This design was run with a modified .lib file in place of the original IHP SG13G2 PDK's. Gate delays, capacitances and power were changed (see the excerpt below), so these are not the results of the original IHP SG13G2. The PDK's .lef, .gds and wire RC files are unchanged.

--- src/rtl/hazard_unit.sv ---
// hazard_unit: pipeline stall/bubble control.
// Detects the hazards that forwarding cannot cover:
//   - load-use in EX
//   - a branch/jr in ID that depends on a load
//   - an ID instruction that needs the mult/div unit while it is still busy
// It also owns the mult/div busy FSM, the HI/LO write strobe and a
// saturating stall-cycle counter.
module hazard_unit #(
    parameter int MULT_LAT = 4,
    parameter int DIV_LAT  = 32,
    parameter int CNT_W    = 6
) (
    input  logic        clock,
    input  logic        reset,
    input  logic [4:0]  rsID,
    input  logic [4:0]  rtID,
    input  logic        usesRsID,
    input  logic        usesRtID,
    input  logic        branchID,
    input  logic        hiloReadID,
    input  logic        mulDivID,
    input  logic [4:0]  destRegEX,
    input  logic        regWriteEX,
    input  logic        memReadEX,
    input  logic [4:0]  destRegMEM,
    input  logic        memReadMEM,
    input  logic        startMulDiv,
    input  logic        isDivEX,
    output logic        stallPC,
    output logic        stallIFID,
    output logic        bubbleIDEX,
    output logic        mulDivBusy,
    output logic        hiloWrite,
    output logic        protoError,
    output logic [15:0] stallCount
);

    localparam logic [1:0] IDLE = 2'd0;
    localparam logic [1:0] BUSY = 2'd1;
    localparam logic [1:0] DONE = 2'd2;

    // Counter preload values: the BUSY state lasts exactly LAT cycles, so the
    // counter starts at LAT-1 and DONE is entered when it reaches zero.
    localparam logic [CNT_W-1:0] MULT_LOAD = CNT_W'(MULT_LAT - 1);
    localparam logic [CNT_W-1:0] DIV_LOAD  = CNT_W'(DIV_LAT - 1);

    logic [1:0]       state;
    logic [1:0]       stateNext;
    logic [CNT_W-1:0] count;
    logic [CNT_W-1:0] countNext;

    logic matchRsEX;
    logic matchRtEX;
    logic matchRsMEM;
    logic matchRtMEM;
    logic loadInEX;
    logic loadUse;
    logic branchLoad;
    logic mdHazard;
    logic stall;

    // Register-operand matches; destination $0 never creates a dependency.
    always_comb begin
        matchRsEX  = usesRsID && (destRegEX  != 5'd0) && (rsID == destRegEX);
        matchRtEX  = usesRtID && (destRegEX  != 5'd0) && (rtID == destRegEX);
        matchRsMEM = usesRsID && (destRegMEM != 5'd0) && (rsID == destRegMEM);
        matchRtMEM = usesRtID && (destRegMEM != 5'd0) && (rtID == destRegMEM);
    end

    // Hazard causes are simply OR-ed; every cause needs the same action.
    // ALU results in EX are forwarded to ID, so only loads stall a branch.
    always_comb begin
        loadInEX   = memReadEX && regWriteEX;
        loadUse    = loadInEX && (matchRsEX || matchRtEX);
        branchLoad = branchID && ((loadInEX && (matchRsEX || matchRtEX)) ||
                                  (memReadMEM && (matchRsMEM || matchRtMEM)));
        mdHazard   = mulDivBusy && (hiloReadID || mulDivID);
        stall      = loadUse || branchLoad || mdHazard;
        stallPC    = stall;
        stallIFID  = stall;
        bubbleIDEX = stall;
    end

    // Busy covers DONE too: HI/LO is only written at the end of DONE and
    // there is no HI/LO forwarding path.
    always_comb begin
        mulDivBusy = (state != IDLE);
        hiloWrite  = (state == DONE);
    end

    // Next-state logic for the mult/div occupancy FSM.
    always_comb begin
        stateNext = state;
        countNext = count;
        case (state)
            IDLE: begin
                if (startMulDiv) begin
                    stateNext = BUSY;
                    countNext = isDivEX ? DIV_LOAD : MULT_LOAD;
                end
            end
            BUSY: begin
                if (count == '0) begin
                    stateNext = DONE;
                end else begin
                    countNext = count - 1'b1;
                end
            end
            DONE: begin
                stateNext = IDLE;
            end
            default: begin
                stateNext = IDLE;
                countNext = '0;
            end
        endcase
    end

    // FSM state and latency counter registers.
    always_ff @(posedge clock or posedge reset) begin
        if (reset) begin
            state <= IDLE;
            count <= '0;
        end else begin
            state <= stateNext;
            count <= countNext;
        end
    end

    // Sticky flag: a start request while the unit is occupied is dropped.
    always_ff @(posedge clock or posedge reset) begin
        if (reset) begin
            protoError <= 1'b0;
        end else if (startMulDiv && (state != IDLE)) begin
            protoError <= 1'b1;
        end
    end

    // Performance counter of stalled cycles, saturating instead of wrapping.
    always_ff @(posedge clock or posedge reset) begin
        if (reset) begin
            stallCount <= 16'd0;
        end else if (stall && (stallCount != 16'hFFFF)) begin
            stallCount <= stallCount + 16'd1;
        end
    end

endmodule

--- config.mk ---
export PLATFORM = ihp-sg13g2
export DESIGN_NAME = hazard_unit
export DESIGN_NICKNAME = d
export VERILOG_FILES = /design/src/rtl/hazard_unit.sv
export SDC_FILE = /design/constraint.sdc
export NUM_CORES = 1
export LEC_CHECK = 0
export BUFFER_PORTS_ARGS = -buffer_cell sg13g2_buf_2
export CORE_ASPECT_RATIO = 1.2
export CORE_UTILIZATION = 49
export CTS_CLUSTER_SIZE = 6
export DETAILED_ROUTE_END_ITERATION = 7
export LIB_FILES = /design/modified/sg13g2_stdcell_typ_1p20V_25C.lib
export PLACE_DENSITY = 0.77
export SLEW_MARGIN = 20
export SYNTH_ARGS = -nofsm -noshare
export SYNTH_HDL_FRONTEND = slang
export SYNTH_SLANG_ARGS = --single-unit
export TNS_END_PERCENT = 20
--- constraint.sdc ---
create_clock -name clock -period 2.2 [get_ports clock]
set_clock_uncertainty 0.1 [all_clocks]
set_input_delay 0 -clock clock [delete_from_list [all_inputs] [get_ports clock]]
set_output_delay 0 -clock clock [all_outputs]
set_load 0.005 [all_outputs]
--- ihp-sg13g2_excerpts/config.mk ---
# Excerpt of ihp-sg13g2/config.mk
# A value set with ?= is a default, which the design's own settings replace.
export DONT_USE_CELLS += \
sg13g2_lgcp_1 \
sg13g2_sighold \
sg13g2_slgcp_1 \
sg13g2_dfrbp_2
export IO_PLACER_V ?= Metal2
export IO_PLACER_H ?= Metal3
export CORE_MARGIN ?= 17.5
export PLACE_DENSITY ?= 0.65
export MIN_ROUTING_LAYER    ?= Metal2
export MAX_ROUTING_LAYER    ?= Metal5
--- ihp-sg13g2_excerpts/tech.lef ---
# Excerpt of ihp-sg13g2/lef/sg13g2_tech.lef
LAYER Metal1
  TYPE ROUTING ;
  DIRECTION HORIZONTAL ;
  PITCH 0.42 ;
  WIDTH 0.16 ;
END Metal1
LAYER Metal2
  TYPE ROUTING ;
  DIRECTION VERTICAL ;
  PITCH 0.48 ;
  WIDTH 0.20 ;
END Metal2
LAYER Metal3
  TYPE ROUTING ;
  DIRECTION HORIZONTAL ;
  PITCH 0.42 ;
  WIDTH 0.20 ;
END Metal3
LAYER Metal4
  TYPE ROUTING ;
  DIRECTION VERTICAL ;
  PITCH 0.48 ;
  WIDTH 0.20 ;
END Metal4
LAYER Metal5
  TYPE ROUTING ;
  DIRECTION HORIZONTAL ;
  PITCH 0.42 ;
  WIDTH 0.20 ;
END Metal5
# Excerpt of ihp-sg13g2/lef/sg13g2_stdcell.lef
SITE CoreSite
  CLASS CORE ;
  SIZE 0.48 BY 3.78 ;
END CoreSite
--- ihp-sg13g2_excerpts/setRC.tcl ---
# Excerpt of ihp-sg13g2/setRC.tcl
# Resistance in kohm and capacitance in pF, per um of wire. Final timing uses extracted values instead.
set_layer_rc -layer Metal2 -resistance 2.53519E-03 -capacitance 1.69121E-04
set_layer_rc -layer Metal3 -resistance 1.54329E-03 -capacitance 1.82832E-04
set_layer_rc -layer Metal4 -resistance 6.31424E-04 -capacitance 1.66454E-04
set_layer_rc -layer Metal5 -resistance 6.84051E-04 -capacitance 8.57431E-05
set_wire_rc -signal -resistance 2.07259E-03 -capacitance 1.73072E-04
set_wire_rc -clock -resistance 2.48603E-03 -capacitance 1.44812E-04
--- ihp-sg13g2_excerpts/modified/cells.lib ---
/* modified .lib: these are not the original PDK's values */
/* Excerpt of the modified library that the flow read. It holds, for a selection of cell families,
   the type with the most total area after synthesis of the first run. It also covers part of the
   worst setup path after layout of the first run. Some of that path's arcs have their delay table,
   with only the index points near the path's slews and loads. Where several tables fit an arc's
   edges, the slowest sets its delay; tables that set no delay on this path are left out. The other
   tables are samples, cut to their first index points. Everything else is left out. */
/* /design/modified/sg13g2_stdcell_typ_1p20V_25C.lib (modified) */
library (sg13g2_stdcell_typ_1p20V_25C) {
  delay_model : table_lookup;
  capacitive_load_unit (1,pf);
  leakage_power_unit : "1pW";
  time_unit : "1ns";
  voltage_unit : "1V";
  nom_voltage : 1.2;
  power_lut_template (POWER_7x7ds1) {
    variable_1 : input_transition_time;
    variable_2 : total_output_net_capacitance;
  }
  lu_table_template (TIMING_DELAY_7x7ds1) {
    variable_1 : input_net_transition;
    variable_2 : total_output_net_capacitance;
  }
  power_lut_template (passive_POWER_7x1ds1) {
    variable_1 : input_transition_time;
  }
  cell (sg13g2_a21oi_1) {
    area : 9.072;
    cell_leakage_power : 217.506;
    pin (Y) {
      direction : "output";
      function : "!((A1*A2)+B1)";
      timing () {
        related_pin : "A1";
        timing_sense : negative_unate;
        timing_type : combinational;
        cell_rise (TIMING_DELAY_7x7ds1) {
          index_1 ("0.0186, 0.0966, 0.174");
          index_2 ("0.001, 0.0234, 0.039");
          values ( \
            "0.07834, 0.298434, 0.448789", \
            "0.121322, 0.352641, 0.503704", \
            "0.14485, 0.398215, 0.5512" \
          );
        }
      }
    }
    pin (A1) {
      direction : "input";
      capacitance : 0.00340573;
    }
    pin (A2) {
      direction : "input";
      capacitance : 0.00344592;
    }
    pin (B1) {
      direction : "input";
      capacitance : 0.00325247;
    }
  }
  cell (sg13g2_and2_1) {
    area : 9.072;
    cell_leakage_power : 184.397;
    pin (X) {
      direction : "output";
      function : "(A*B)";
      timing () {
        related_pin : "A";
        timing_sense : positive_unate;
        timing_type : combinational;
        cell_rise (TIMING_DELAY_7x7ds1) {
          index_1 ("0.0186, 0.0966, 0.174");
          index_2 ("0.001, 0.0234, 0.039");
          values ( \
            "0.112043, 0.228289, 0.302147", \
            "0.166443, 0.284334, 0.358064", \
            "0.202143, 0.32143, 0.395541" \
          );
        }
      }
    }
    pin (A) {
      direction : "input";
      capacitance : 0.00254256;
    }
    pin (B) {
      direction : "input";
      capacitance : 0.00253612;
    }
  }
  cell (sg13g2_buf_1) {
    area : 7.2576;
    cell_leakage_power : 211.809;
    pin (X) {
      direction : "output";
      function : "A";
      timing () {
        related_pin : "A";
        timing_sense : positive_unate;
        timing_type : combinational;
        cell_fall (TIMING_DELAY_7x7ds1) {
          index_1 ("0.0966, 0.174");
          index_2 ("0.039, 0.0648");
          values ( \
            "0.191252, 0.253287", \
            "0.214404, 0.276604" \
          );
        }
      }
    }
    pin (A) {
      direction : "input";
      capacitance : 0.0026708;
    }
  }
  cell (sg13g2_dfrbpq_1) {
    area : 48.9888;
    cell_leakage_power : 1143.56;
    pin (Q) {
      direction : "output";
      function : "IQ";
      timing () {
        related_pin : "CLK";
        timing_sense : non_unate;
        timing_type : rising_edge;
        cell_rise (TIMING_DELAY_7x7ds1) {
          index_1 ("0.0186, 0.0966, 0.174");
          index_2 ("0.001, 0.0234, 0.039");
          values ( \
            "0.237594, 0.336765, 0.402605", \
            "0.294702, 0.394747, 0.460764", \
            "0.333719, 0.43358, 0.49958" \
          );
        }
      }
    }
    pin (CLK) {
      direction : "input";
      capacitance : 0.00252041;
      internal_power () {
        rise_power (passive_POWER_7x1ds1) {
          index_1 ("0.0186, 0.0966, 0.174");
          values ( \
            "0.0165702, 0.0159907, 0.0160303" \
          );
        }
      }
    }
    pin (D) {
      direction : "input";
      capacitance : 0.00129185;
    }
    pin (RESET_B) {
      direction : "input";
      capacitance : 0.00462886;
    }
    ff (IQ,IQN) {
      clear : "RESET_B'";
      clocked_on : "CLK";
      next_state : "D";
    }
  }
  cell (sg13g2_inv_1) {
    area : 5.4432;
    cell_leakage_power : 116.556;
    pin (Y) {
      direction : "output";
      function : "!(A)";
      timing () {
        related_pin : "A";
        timing_sense : negative_unate;
        timing_type : combinational;
        cell_rise (TIMING_DELAY_7x7ds1) {
          index_1 ("0.0186, 0.0966, 0.174");
          index_2 ("0.001, 0.0234");
          values ( \
            "0.0320809, 0.132439", \
            "0.0621401, 0.198711", \
            "0.0771565, 0.251207" \
          );
        }
      }
    }
    pin (A) {
      direction : "input";
      capacitance : 0.00349829;
    }
  }
  cell (sg13g2_mux2_1) {
    area : 18.144;
    cell_leakage_power : 381.825;
    pin (X) {
      direction : "output";
      function : "(!S*A0)+(S*A1)";
      timing () {
        related_pin : "A0";
        timing_sense : positive_unate;
        timing_type : combinational;
        cell_rise (TIMING_DELAY_7x7ds1) {
          index_1 ("0.0186, 0.0966, 0.174");
          index_2 ("0.001, 0.0234, 0.039");
          values ( \
            "0.146193, 0.276873, 0.359014", \
            "0.21191, 0.343205, 0.425525", \
            "0.256629, 0.389577, 0.472162" \
          );
        }
      }
    }
    pin (A0) {
      direction : "input";
      capacitance : 0.00258591;
    }
    pin (A1) {
      direction : "input";
      capacitance : 0.00268269;
    }
    pin (S) {
      direction : "input";
      capacitance : 0.00469679;
    }
  }
  cell (sg13g2_nand2_1) {
    area : 7.2576;
    cell_leakage_power : 123.493;
    pin (Y) {
      direction : "output";
      function : "!(A*B)";
    }
    pin (A) {
      direction : "input";
      capacitance : 0.00294365;
    }
    pin (B) {
      direction : "input";
      capacitance : 0.00303768;
    }
  }
  cell (sg13g2_nand4_1) {
    area : 10.8864;
    pin (Y) {
      direction : "output";
      function : "!(A*B*C*D)";
      timing () {
        related_pin : "D";
        timing_sense : negative_unate;
        timing_type : combinational;
        cell_fall (TIMING_DELAY_7x7ds1) {
          index_1 ("0.0966, 0.174");
          index_2 ("0.001, 0.0234, 0.039");
          values ( \
            "0.146872, 0.39148, 0.557408", \
            "0.170775, 0.423139, 0.589793" \
          );
        }
      }
    }
    pin (A) {
      direction : "input";
      capacitance : 0.00292845;
    }
    pin (B) {
      direction : "input";
      capacitance : 0.00307055;
    }
    pin (C) {
      direction : "input";
      capacitance : 0.00308965;
    }
    pin (D) {
      direction : "input";
      capacitance : 0.00305933;
    }
  }
  cell (sg13g2_nor2_1) {
    area : 7.2576;
    cell_leakage_power : 189.066;
    pin (Y) {
      direction : "output";
      function : "!(A+B)";
      timing () {
        related_pin : "B";
        timing_sense : negative_unate;
        timing_type : combinational;
        cell_rise (TIMING_DELAY_7x7ds1) {
          index_1 ("0.0186, 0.0966");
          index_2 ("0.001, 0.0234");
          values ( \
            "0.0503301, 0.238395", \
            "0.082812, 0.288527" \
          );
        }
      }
    }
    pin (A) {
      direction : "input";
      capacitance : 0.00349678;
    }
    pin (B) {
      direction : "input";
      capacitance : 0.00335692;
    }
  }
  cell (sg13g2_o21ai_1) {
    area : 9.072;
    cell_leakage_power : 227.952;
    pin (Y) {
      direction : "output";
      function : "!((A1+A2)*B1)";
      timing () {
        related_pin : "A1";
        timing_sense : negative_unate;
        timing_type : combinational;
        cell_rise (TIMING_DELAY_7x7ds1) {
          index_1 ("0.0966, 0.174");
          index_2 ("0.001, 0.0234");
          values ( \
            "0.10393, 0.279075", \
            "0.124134, 0.309304" \
          );
        }
      }
      internal_power () {
        related_pin : "B1";
        rise_power (POWER_7x7ds1) {
          index_1 ("0.0186, 0.0966, 0.174");
          index_2 ("0.001, 0.0234");
          values ( \
            "0.00217494, 0.00283448", \
            "0.00197797, 0.00253137", \
            "0.0021684, 0.00234559" \
          );
        }
      }
    }
    pin (A1) {
      direction : "input";
      capacitance : 0.00438302;
    }
    pin (A2) {
      direction : "input";
      capacitance : 0.00434278;
    }
    pin (B1) {
      direction : "input";
      capacitance : 0.00417252;
    }
  }
  cell (sg13g2_or2_1) {
    area : 9.072;
    cell_leakage_power : 287.238;
    pin (X) {
      direction : "output";
      function : "(A+B)";
    }
    pin (A) {
      direction : "input";
      capacitance : 0.00278969;
    }
    pin (B) {
      direction : "input";
      capacitance : 0.00259575;
    }
  }
  cell (sg13g2_or4_1) {
    area : 14.5152;
    pin (X) {
      direction : "output";
      function : "(A+B+C+D)";
      timing () {
        related_pin : "A";
        timing_sense : positive_unate;
        timing_type : combinational;
        cell_fall (TIMING_DELAY_7x7ds1) {
          index_1 ("0.174, 0.3294, 0.6408");
          index_2 ("0.001, 0.0234, 0.039");
          values ( \
            "0.256853, 0.354058, 0.400045", \
            "0.288129, 0.387724, 0.434513", \
            "0.33064, 0.435577, 0.483997" \
          );
        }
      }
    }
    pin (A) {
      direction : "input";
      capacitance : 0.00292427;
    }
    pin (B) {
      direction : "input";
      capacitance : 0.00282178;
    }
    pin (C) {
      direction : "input";
      capacitance : 0.00278476;
    }
    pin (D) {
      direction : "input";
      capacitance : 0.00269199;
    }
  }
  cell (sg13g2_xnor2_1) {
    area : 14.5152;
    cell_leakage_power : 237.616;
    pin (Y) {
      direction : "output";
      function : "!(A^B)";
      timing () {
        related_pin : "B";
        timing_sense : positive_unate;
        timing_type : combinational;
        when : "A";
        cell_rise (TIMING_DELAY_7x7ds1) {
          index_1 ("0.0966, 0.174");
          index_2 ("0.001, 0.0234, 0.039");
          values ( \
            "0.135447, 0.227694, 0.286022", \
            "0.164267, 0.25772, 0.316328" \
          );
        }
      }
      internal_power () {
        related_pin : "B";
        rise_power (POWER_7x7ds1) {
          index_1 ("0.0186, 0.0966, 0.174");
          index_2 ("0.001, 0.0234");
          values ( \
            "0.0093865, 0.00934749", \
            "0.00898861, 0.00917464", \
            "0.0089952, 0.00919109" \
          );
        }
      }
    }
    pin (A) {
      direction : "input";
      capacitance : 0.00725211;
    }
    pin (B) {
      direction : "input";
      capacitance : 0.00656392;
    }
  }
}
Results with the modified .lib:
* Cells and area after synthesis of the first run, for the excerpt's cell types
Instances and area:
- dfrbpq_1 | count 25, area 1224.7 um^2
- o21ai_1 | count 28, area 254.0 um^2
- xnor2_1 | count 17, area 246.8 um^2
- and2_1 | count 12, area 108.9 um^2
- nor2_1 | count 11, area 79.8 um^2
- mux2_1 | count 4, area 72.6 um^2
- nand2_1 | count 9, area 65.3 um^2
- a21oi_1 | count 6, area 54.4 um^2
- inv_1 | count 10, area 54.4 um^2
- or2_1 | count 4, area 36.3 um^2
- buf_1 | count 4, area 29.0 um^2
- or4_1 | count 2, area 29.0 um^2
- nand4_1 | count 2, area 21.8 um^2
- other types (14) | count 46, area 605.9 um^2
- total | count 180, area 2883.0 um^2

* Cell delays on the worst setup path of the routed design of the first run
With extracted wires. A load is pins plus wire; the timer also models wire resistance, so a delay can differ from the table's value at that load.
Launch: path kind reg2reg, launch clock arrival 0.2164 ns
Arcs:
- dfrbpq_1 | pins CLK to Q, edges rise to rise, input wire delay 0.0000 ns, input slew 0.0547 ns, fanout 5, output load 0.0238 pF, cell delay 0.3651 ns, output arrival 0.5814 ns
- nand4_1 | pins D to Y, edges rise to fall, input wire delay 0.0002 ns, input slew 0.1558 ns, fanout 2, output load 0.0088 pF, cell delay 0.2526 ns, output arrival 0.8343 ns
- or4_1 | pins A to X, edges fall to fall, input wire delay 0.0001 ns, input slew 0.1891 ns, fanout 3, output load 0.0132 pF, cell delay 0.3130 ns, output arrival 1.1474 ns
- nor2_1 | pins B to Y, edges fall to rise, input wire delay 0.0000 ns, input slew 0.0837 ns, fanout 1, output load 0.0085 pF, cell delay 0.1455 ns, output arrival 1.2929 ns
- nor3_2 | pins C to Y, edges rise to fall, input wire delay 0.0001 ns, input slew 0.1429 ns, fanout 2, output load 0.0075 pF, cell delay 0.0895 ns, output arrival 1.3825 ns
- buf_1 | pins A to X, edges fall to fall, input wire delay 0.0001 ns, input slew 0.0991 ns, fanout 8, output load 0.0403 pF, cell delay 0.1950 ns, output arrival 1.5776 ns
- o21ai_1 | pins A1 to Y, edges fall to rise, input wire delay 0.0003 ns, input slew 0.1402 ns, fanout 1, output load 0.0072 pF, cell delay 0.1657 ns, output arrival 1.7436 ns
- xnor2_1 | pins B to Y, edges rise to rise, input wire delay 0.0001 ns, input slew 0.1295 ns, fanout 1, output load 0.0044 pF, cell delay 0.1617 ns, output arrival 1.9054 ns
At the end point: data arrival time 1.9054 ns, data required time 2.0973 ns, slack 0.1919 ns

Results with the modified .lib:
==> metrics.md, run 1 <==
| Metric | Value |
|---|---|
| Worst Tran Pin Value | `~270 ps` |
| TNS Setup | `0 ps` |
| Critical Path Start Type | `register` |
| Cell with the most instances after synthesis | `o21ai_1` |
| Simple-gate area share of the yosys netlist | `0.2190` |
| Clk pwr share | `0.117` |
| Synth top cells by count | `o21ai_1, dfrbpq_1, xnor2_1` |
| Synthesized flop and latch total | `25` |
| Compound-Gate Fraction of Synth Area | `0.1227` |
| Avg Cell Area, Syn | `16.02 um2` |
| Die width | `105.0 um` |
| Die Ht | `approximately 120 um` |
| Fillers | `slightly above 300` |
| Core ar. | `roughly 5500 um2` |
| First-pass DRT Iterations | `4` |
| Final worst slack | `around 190 ps` |
| Final Max Slew Viols | `0` |
| Worst-path clk slew | `50 ps` |
| Postcts setup bufs | `0` |
| Share of cells above drive strength 1 | `0.2551` |
| P per Cell Area | `between 500 and 600 nW/um2` |
| CP Max Fanout | `8` |
| Largest net degree at the start of global routing | `9` |
| Multi-input combinational cell area | `1537 um2` |
| Full die area | `roughly 13,000 um2` |
| XOR/XNOR share of the synthesized area | `0.1661` |
| WP data arrival | `1910 ps` |
| Drt via density | `between 5 and 6` |
| Final Hold Fails | `0` |
| Slowest CP cell | `dfrbpq_1` |
| Dpl ws | `around 230 ps` |
| H-tree depth | `2` |
| Hold_ws | `~37 ps` |
| Switching portion of total power | `0.2127` |
| Grt Metal4 use | `0` |
| Relative slew slack | `0.8934` |
| IO Count | `54` |
| GRT Util Overall | `0.06663` |
| Synth area leaders | `dfrbpq_1, o21ai_1, xnor2_1` |
| CTS Buffer Depth | `2` |
| NetSw | `410.4 uW` |
| F_max | `about 500 MHz` |
| Drt total wl | `5689 um` |
| Worst VDD drop | `3.665 mV` |
| GRT Max-Usage Layer | `Metal2` |
| Vias in the first global route | `~1,500` |
| Metal2 global-route usage | `0.1711` |
| Starting density of the core | `0.5218` |
| First-pass GRT wire length | `9194 um` |
| Fin crit period | `approximately 2000 ps` |
| Crit path kind | `reg2reg` |
| Area leader, netlist | `dfrbpq_1` |
| Reg power frac | `0.645` |
| CTS tree | `built` |
| CP cell instances | `nand4_1 > or4_1 > nor2_1 > nor3_2 > buf_1 > o21ai_1 > xnor2_1` |
| Area post-placement | `about 3400 um2` |
| Final worst-path cycle share | `0.9128` |
| Metal3 Track Usage GR | `0.1034` |
| Ys Warns | `1` |
| WP buf/inv | `1` |
| I/O Buffers | `53` |
| Post-Syn Area | `2883 um2` |
| Yosys top cell area share | `0.4248` |
| LEAKAGE | `approximately 0.26 uW` |
| Int Power | `approximately 1500 uW` |
| Routed length per instance | `23.03 um` |
| P&R area growth vs syn | `20.96%` |
| Post-synth top flop | `dfrbpq_1` |
| Largest family of logic cells by synthesized area | `simple AND/OR/NAND/NOR gates` |
| FF/Latch Area | `around 1200 um2` |
| Post-synthesis cell count | `180` |
| Crit end category | `register` |
| Initial antenna violation count | `0` |
| # rows | `21` |
| DRC | `0` |
| Slowest Stage Delay on Critical Path | `370 ps` |
| CTS resizes | `0` |
| Root Driver | `buf_4` |
| Final count of negative-setup-slack endpoints | `0` |
| Net count reported at finish | `278` |
| Antenna-violating nets left | `0` |
| Top Family by Delay on Critical Path | `simple AND/OR/NAND/NOR gates` |
| Syn_nets | `around 210` |
| Unrepaired setup endpoints after global routing | `no` |
| Design area | `around 3500 um2` |
| Logic pwr share | `0.238` |
| Data required, critical path | `about 2100 ps` |
| Ant diodes | `0` |
| Max_cap viols | `0` |
| Clk sinks | `25` |
| Gr ovfl total | `0` |
| Post-DP HPWL | `4665 um` |
| Via count | `1,388` |
| Worst-Skew Late Latency | `220 ps` |
| Mux contribution to synthesized area | `0.02517` |
| Status | `finished clean` |
| Max-fanout violation count | `0` |
| Routability Congestion | `between 0.5 and 0.6` |
| CTS buffer count | `5` |
| # Taps | `0` |
| Register area share after synthesis | `0.4248` |
| Min-Delay Path Class | `in2reg` |
| Yosys cell types | `27` |
| CTS Hold Bufs | `1` |
| Initial DRC count | `88` |
[path summary, 6_finish.rpt]
| kind | startpoint | endpoint | slack (ps) | cells after the start |
|---|---|---|---|---|
| max in group asynchronous | reset | stallCount[2] | 1290 | 4 |
| min in group asynchronous | reset | stallCount[13] | 150 | 2 |
| worst max register to register | stallCount[1] | stallCount[6] | 190 | 7 |
| worst min-delay path | isDivEX | count[4] | 40 | 3 |
| worst max-delay path | stallCount[1] | stallCount[6] | 190 | 7 |
| worst min register to register | count[2] | count[2] | 360 | 2 |
[worst min-delay path: stages]
cell     delay (ps)
buf_2            70
a21oi_1         140
o21ai_1          80
[layout by cell type (no fill, tap or decap), types with 5 or more instances in the layout]
cell / netlist / final
buf_1: 4 / 14
xnor2_1: 17 / 17
a21oi_1: 6 / 6
xor2_1: 16 / 16
o21ai_1: 28 / 28
dfrbpq_1: 25 / 25
buf_2: 0 / 53
nor2_1: 11 / 11
and2_1: 12 / 12
inv_1: 10 / 10
nand2_1: 9 / 9
buf_4: 1 / 5
[metrics by stage]
stage | cells | utilization | total power [uW]
floorplan | 180 | - | 1541
global placement | 238 | 0.6112 | 1709
detailed placement | 238 | 0.6112 | 1713
CTS | 247 | 0.6312 | 1937
global route | 247 | 0.6312 | 2016
finish | 247 | 0.6312 | 1929
[layer usage]
| layer | part of all wire | wire length (um) |
|---|---|---|
| Metal3 | 0.43 | 2421 |
| Metal2 | 0.55 | 3113 |
| Metal5 | 0 | 0 |
| Metal4 | 0.027 | 154 |
[power groups by stage]
stage               Sequential [uW]  Combinational, uW  Clock, uW
CTS                            1250                462        229
detailed placement             1260                453          0
finish                         1240                460        225
global route                   1260                513        245
global placement               1260                453          0
floorplan                      1240                300          0
[layout make-up]
type | count | share of cell area
multi-input combinational | 139 | 0.4407
sequential | 25 | 0.3512
timing repair buffer | 65 | 0.1655
clock buffer | 8 | 0.02706
inverter | 10 | 0.01561
[registers in the layout, summed over array words and instances, names as in the netlist]
register    flops
count           6
protoError      1
stallCount     16
state           2
[kinds of logic after synthesis]
family          after synthesis
xor+xnor                     33
simple gates                 64
flops                        25
compound gates               38
buf+inv                      16
mux                           4
No activity file was read; power rests on OpenSTA's default activity.
==> inputs of run 2 (changes only) <==
--- a/config.mk
+++ b/config.mk
@@ -6,7 +6,6 @@
 export NUM_CORES = 1
 export LEC_CHECK = 0
 export BUFFER_PORTS_ARGS = -buffer_cell sg13g2_buf_2
-export CORE_ASPECT_RATIO = 1.2
 export CORE_UTILIZATION = 49
 export CTS_CLUSTER_SIZE = 6
 export DETAILED_ROUTE_END_ITERATION = 7
Results with the modified .lib:
==> metrics.md, run 2 (synthesis results as in run 1) <==
| Metric | Value |
|---|---|
| Root Driver | `buf_4` |
| Worst R2R Setup Slack | `200 ps (about the same)` |
| Crit path kind | `reg2reg` |
| Final Max Slew Viols | `0 (unchanged)` |
| TNS Setup | `0 ps (unchanged)` |
| CTS Buffer Depth | `2 (unchanged)` |
| Max-fanout violation count | `0 (unchanged)` |
| Slowest Stage Delay on Critical Path | `360 ps (about the same)` |
| Net count reported at finish | `286 (+2.9%)` |
| Worst VDD drop | `4.656 mV (+27%)` |
| Initial antenna violation count | `0 (unchanged)` |
| Reg2reg path depth | `7 (unchanged)` |
| IO Count | `54 (unchanged)` |
| Hold Path Depth | `3 (unchanged)` |
| First-pass GRT wire length | `8985 um (-2.3%)` |
| Max reg flops | `16 (unchanged)` |
| Most frequent cells in the layout | `buf_2, o21ai_1, dfrbpq_1` |
| Relative slew slack | `0.8830 (-0.01039)` |
| Max_cap viols | `0 (unchanged)` |
| Die width | `111.7 um (+6.4%)` |
| GRT Util Overall | `0.06437 (-0.002265)` |
| Commonest non-fill, non-tap cell in the layout | `buf_2` |
| Core Util, Final | `0.6471 (+0.01594)` |
| Final Hold Fails | `0 (unchanged)` |
| P per Cell Area | `543.8 nW/um2 (-1.7%)` |
| Worst-path clk slew | `50 ps (about the same)` |
| Drt via density | `5.447 (-3.1%)` |
| Reg-to-reg startpoint | `stallCount[1]` |
| Initial DRC count | `84 (-4.5%)` |
| Full die area | `12,480 um2 (-0.18%)` |
| # Taps | `0 (unchanged)` |
| Final worst slack | `203.5 ps (+11.62 ps)` |
| Crit end category | `register` |
| I/O Buffers | `53 (unchanged)` |
| Final count of negative-setup-slack endpoints | `0 (unchanged)` |
| Data required, critical path | `2110 ps (about the same)` |
| Pwr Total | `1929 uW (about the same)` |
| Slowest CP cell | `dfrbpq_1` |
| F_max | `500.9 MHz (+0.58%)` |
| Worst-Skew Late Latency | `210 ps (about the same)` |
| CTS tree | `built` |
| Core ar. | `5481 um2 (-0.79%)` |
| Ant diodes | `0 (unchanged)` |
| Most flops, register | `stallCount` |
| Die Ht | `111.7 um (-6.1%)` |
| Largest regs | `stallCount x16, count x6, state x2` |
| Worst Tran Pin Value | `293.4 ps (+26.06 ps)` |
| Clk sinks | `25 (unchanged)` |
| CP Max Fanout | `7 (-1)` |
| P&R area growth vs syn | `23.03%` |
| R2r endpoint | `stallCount[7]` |
| Via count | `1,389 (+0.072%)` |
| Share of cells above drive strength 1 | `0.2510 (-0.004080)` |
| Status | `finished clean` |
| Min-Delay Path Class | `in2reg` |
| Vias in the first global route | `1,448 (-1.8%)` |
| Hold EP | `count[4]` |
| Unrepaired setup endpoints after global routing | `no` |
| Drt total wl | `5551 um (-2.4%)` |
| WP data arrival | `1900 ps (about the same)` |
| Final worst-path cycle share | `0.9075 (-0.005284)` |
| Antenna-violating nets left | `0 (unchanged)` |
| CTS resizes | `0 (unchanged)` |
| Fin crit period | `1996 ps (-11.62 ps)` |
| Post-DP HPWL | `4661 um (about the same)` |
| LEAKAGE | `0.2493 uW (-3.3%)` |
| First-pass DRT Iterations | `4 (unchanged)` |
| CP cell instances | `nand4_1 > or4_1 > nor2_1 > nor3_2 > buf_2 > o21ai_1 > xnor2_1` |
| Hold_sp | `isDivEX` |
| Largest net degree at the start of global routing | `9 (unchanged)` |
| Critical Path Start Type | `register` |
| Gr ovfl total | `0 (unchanged)` |
| Starting density of the core | `0.5260 (+0.004146)` |
| H-tree depth | `2 (unchanged)` |
| # rows | `19 (-9.5%)` |
| CTS buffer count | `5 (unchanged)` |
| Routability Congestion | `0.5261 (-7.9%)` |
| DRC | `0 (unchanged)` |
| Routed length per instance | `21.77 um (-5.5%)` |
| Dpl ws | `189.2 ps (-37.73 ps)` |
==> run 2: cell count changes in the layout (fill, tap and decap cells not counted) <==
cell / change
buf_1: +7
buf_2: +1
==> run 2: critical path, delay by kind of cell (launching register included) <==
family,cells,cell delay (ps)
and+or+nand+nor,4,860
buffers and inverters,1,160
DFF,1,360
AOI/OAI and AO/OA,1,160
xor gates and xnor gates,1,160
==> run 2: per-stage QoR <==
step                instance area, um2  hold WS, ps  cells
CTS                               3496        37.00    248
global route                      3547        47.21    255
floorplan                         2883        107.5    180
finish                            3547        45.79    255
global placement                  3386        208.2    239
detailed placement                3386        211.2    239
==> run 2: how the worst max path moves through the flow <==
stage	startpoint	to	slack, ps	depth (start not counted)
floorplan	stallCount[7]	stallCount[10]	360	7
finish	stallCount[1]	stallCount[7]	200	7
global placement	stallCount[1]	stallCount[8]	210	7
detailed placement	stallCount[1]	stallCount[7]	190	7
global route	stallCount[10]	stallCount[3]	3	7
CTS	stallCount[1]	stallCount[7]	160	7
==> run 2: area by class of cell <==
cell class | count | area, um2
clock buffer | 8 | 94.35
fill | 296 | 1934
inverter | 10 | 54.43
multi-input combinational | 139 | 1537
sequential | 25 | 1225
timing repair buffer | 73 | 636.9
==> run 2: what timing repair did <==
action | CTS | global route
hold endpoints to repair | 1 | 0
setup buffers | 0 | 7
endpoints found under the setup margin | 0 | 6
hold buffers | 1 | 0
==> run 2: per-layer routing <==
| metal | vias up | global-route usage | wire (um) |
|---|---|---|---|
| Metal5 | - | 0 | 0 |
| Metal3 | 11 | 0.09168 | 2192 |
| Metal4 | 0 | 0 | 50 |
| Metal2 | 601 | 0.1765 | 3307 |
| Metal1 | 777 | - | - |
==> run 2: report_power, final <==
group / switching [uW] / internal (uW)
Sequential: 74.1 / 1160
Clock: 92.6 / 127
Combinational: 241 / 232
==> inputs of run 3 (changes only) <==
--- a/config.mk
+++ b/config.mk
@@ -6,6 +6,7 @@
 export NUM_CORES = 1
 export LEC_CHECK = 0
 export BUFFER_PORTS_ARGS = -buffer_cell sg13g2_buf_2
+export CORE_ASPECT_RATIO = 1.2
 export CORE_UTILIZATION = 49
 export CTS_CLUSTER_SIZE = 6
 export DETAILED_ROUTE_END_ITERATION = 7
==> constraint.sdc (replaced) <==
create_clock -name clock -period 2.4 [get_ports clock]
set_clock_uncertainty 0.1 [all_clocks]
set_input_delay 0 -clock clock [delete_from_list [all_inputs] [get_ports clock]]
set_output_delay 0 -clock clock [all_outputs]
set_load 0.005 [all_outputs]
Results with the modified .lib:
==> metrics.md, run 3 (synthesis results as in run 1) <==
| Metric | Value |
|---|---|
| Max-fanout violation count | `0 (unchanged)` |
| Critical Path Start Type | `register` |
| Commonest non-fill, non-tap cell in the layout | `buf_2` |
| Routability Congestion | `0.5749 (+9.3%)` |
| Worst R2R Setup Slack | `230 ps (+30 ps)` |
| Largest net degree at the start of global routing | `9 (unchanged)` |
| Worst VDD drop | `4.382 mV (-5.9%)` |
| Initial antenna violation count | `0 (unchanged)` |
| LEAKAGE | `0.2639 uW (+5.9%)` |
| Metal3 WL | `2404 um (+9.7%)` |
| Relative slew slack | `0.8530 (-0.03000)` |
| Drt via density | `5.663 (+4.0%)` |
| Max reg flops | `16 (unchanged)` |
| Antenna-violating nets left | `0 (unchanged)` |
| TNS Setup | `0 ps (unchanged)` |
| # rows | `21 (+2)` |
| Final Hold Fails | `0 (unchanged)` |
| Most flops, register | `stallCount` |
| Crit end category | `register` |
| Fillers | `301 (+1.7%)` |
| Full die area | `12,500 um2 (+0.18%)` |
| CTS resizes | `0 (unchanged)` |
| Post-DP HPWL | `4676 um (+0.32%)` |
| First-pass DRT Iterations | `4 (unchanged)` |
| Starting density of the core | `0.5218 (-0.004146)` |
| Design area | `3458 um2 (-2.5%)` |
| Core ar. | `5525 um2 (+0.79%)` |
| Share of cells above drive strength 1 | `0.2593 (+0.008279)` |
| Reg2reg path depth | `7 (unchanged)` |
| Max_cap viols | `0 (unchanged)` |
| Via count | `1,376 (-0.94%)` |
| Area post-placement | `3348 um2 (-1.1%)` |
| Die width | `105.0 um (-6.0%)` |
| F_max | `461.6 MHz (-7.8%)` |
| CTS tree | `built` |
| I/O Buffers | `53 (unchanged)` |
| Status | `finished clean` |
| Final count of negative-setup-slack endpoints | `0 (unchanged)` |
| Hold EP | `count[4]` |
| GRT Util Overall | `0.06403 (-0.0003368)` |
| CTS Buffer Depth | `2 (unchanged)` |
| Initial DRC count | `86 (+2.4%)` |
| Most frequent cells in the layout | `buf_2, o21ai_1, dfrbpq_1` |
| Vias in the first global route | `1,445 (-0.21%)` |
| Final Max Slew Viols | `0 (unchanged)` |
| Wl on Metal2 | `3187 um (-3.6%)` |
| Dpl ws | `291.6 ps (+102.4 ps)` |
| H-tree depth | `2 (unchanged)` |
| Die Ht | `119.0 um (+6.6%)` |
| Worst Tran Pin Value | `368.6 ps (+75.21 ps)` |
| Hold Path Depth | `3 (unchanged)` |
| P&R area growth vs syn | `19.95%` |
| Worst-Skew Late Latency | `210 ps (about the same)` |
| Gr ovfl total | `0 (unchanged)` |
| Drt total wl | `5637 um (+1.5%)` |
| # Taps | `0 (unchanged)` |
| Ant diodes | `0 (unchanged)` |
| Final worst slack | `233.7 ps (+30.21 ps)` |
| Min-Delay Path Class | `in2reg` |
| Worst-path clk slew | `50 ps (about the same)` |
| Final worst-path cycle share | `0.9026 (-0.004877)` |
| DRC | `0 (unchanged)` |
| CTS buffer count | `5 (unchanged)` |
| Metal4 wire len | `45 um (-10%)` |
| IO Count | `54 (unchanged)` |
| Net count reported at finish | `274 (-4.2%)` |
| WP data arrival | `2070 ps (+170 ps)` |
| R2r endpoint | `stallCount[3]` |
| Routed length per instance | `23.20 um (+6.6%)` |
| Data required, critical path | `2300 ps (+190 ps)` |
| P per Cell Area | `506.8 nW/um2 (-6.8%)` |
| CP Max Fanout | `8 (+1)` |
| Root Driver | `buf_4` |
| First-pass GRT wire length | `8805 um (-2.0%)` |
| Unrepaired setup endpoints after global routing | `no` |
| Largest regs | `stallCount x16, count x6, state x2` |
| Clk sinks | `25 (unchanged)` |
| Reg-to-reg startpoint | `stallCount[0]` |
| Crit path kind | `reg2reg` |
| Hold_sp | `isDivEX` |
| Fin crit period | `2166 ps (+169.8 ps)` |
## run 3: worst max-delay path, cell delays in order (launching register included)
cell and delay, ps:
dfrbpq_1 390, nand4_1 230, or4_1 320, o21ai_1 140
o21ai_1 220, buf_1 240, o21ai_1 170, xnor2_1 160
## run 3: per-stage QoR
step / hold slack [ps] / power, uW / util / std cells
after floorplan: 107.5 / 1413 / - / 180
after global placement: 209.0 / 1553 / 0.6059 / 234
after detailed placement: 212.2 / 1562 / 0.6059 / 234
after CTS: 40.20 / 1761 / 0.6259 / 243
after global routing: 64.58 / 1830 / 0.6259 / 243
final: 50.44 / 1752 / 0.6259 / 243
## run 3: layout make-up
cell class                      instances  area [um2]  area share
Multi-Input combinational cell        139        1537      0.4444
Clock buffer                            8       94.35     0.02728
Sequential cell                        25        1225      0.3541
Timing Repair Buffer                   61       547.9      0.1584
Inverter                               10       54.43     0.01574
## run 3: report_power, final
part | internal [uW] | switching (uW)
sequential | 1060 | 77.4
clock | 116 | 87.0
combinational | 203 | 204
total | 1380 | 369
## run 3: how the worst max path moves through the flow
stage                        from             end  slack, ps  cells past startpoint
global placement    stallCount[0]   stallCount[3]        310                      7
global route        stallCount[1]   stallCount[0]         70                      7
finish              stallCount[0]   stallCount[3]        230                      7
floorplan           stallCount[7]  stallCount[10]        560                      7
detailed placement  stallCount[0]   stallCount[3]        290                      7
CTS                 stallCount[1]   stallCount[3]        250                      7
## run 3: what timing repair did
action / 4_1_cts / 5_1_grt
setup buffers: 0 / 0
hold buffers: 1 / 0
hold endpoints to repair: 1 / 0
## run 3: per-layer routing
| layer | vias up | part of all wire | GRT usage |
|---|---|---|---|
| Metal5 | - | 0 | 0 |
| Metal4 | 0 | 0.0080 | 0 |
| Metal3 | 12 | 0.43 | 0.09785 |
| Metal2 | 609 | 0.57 | 0.1664 |
| Metal1 | 755 | - | - |
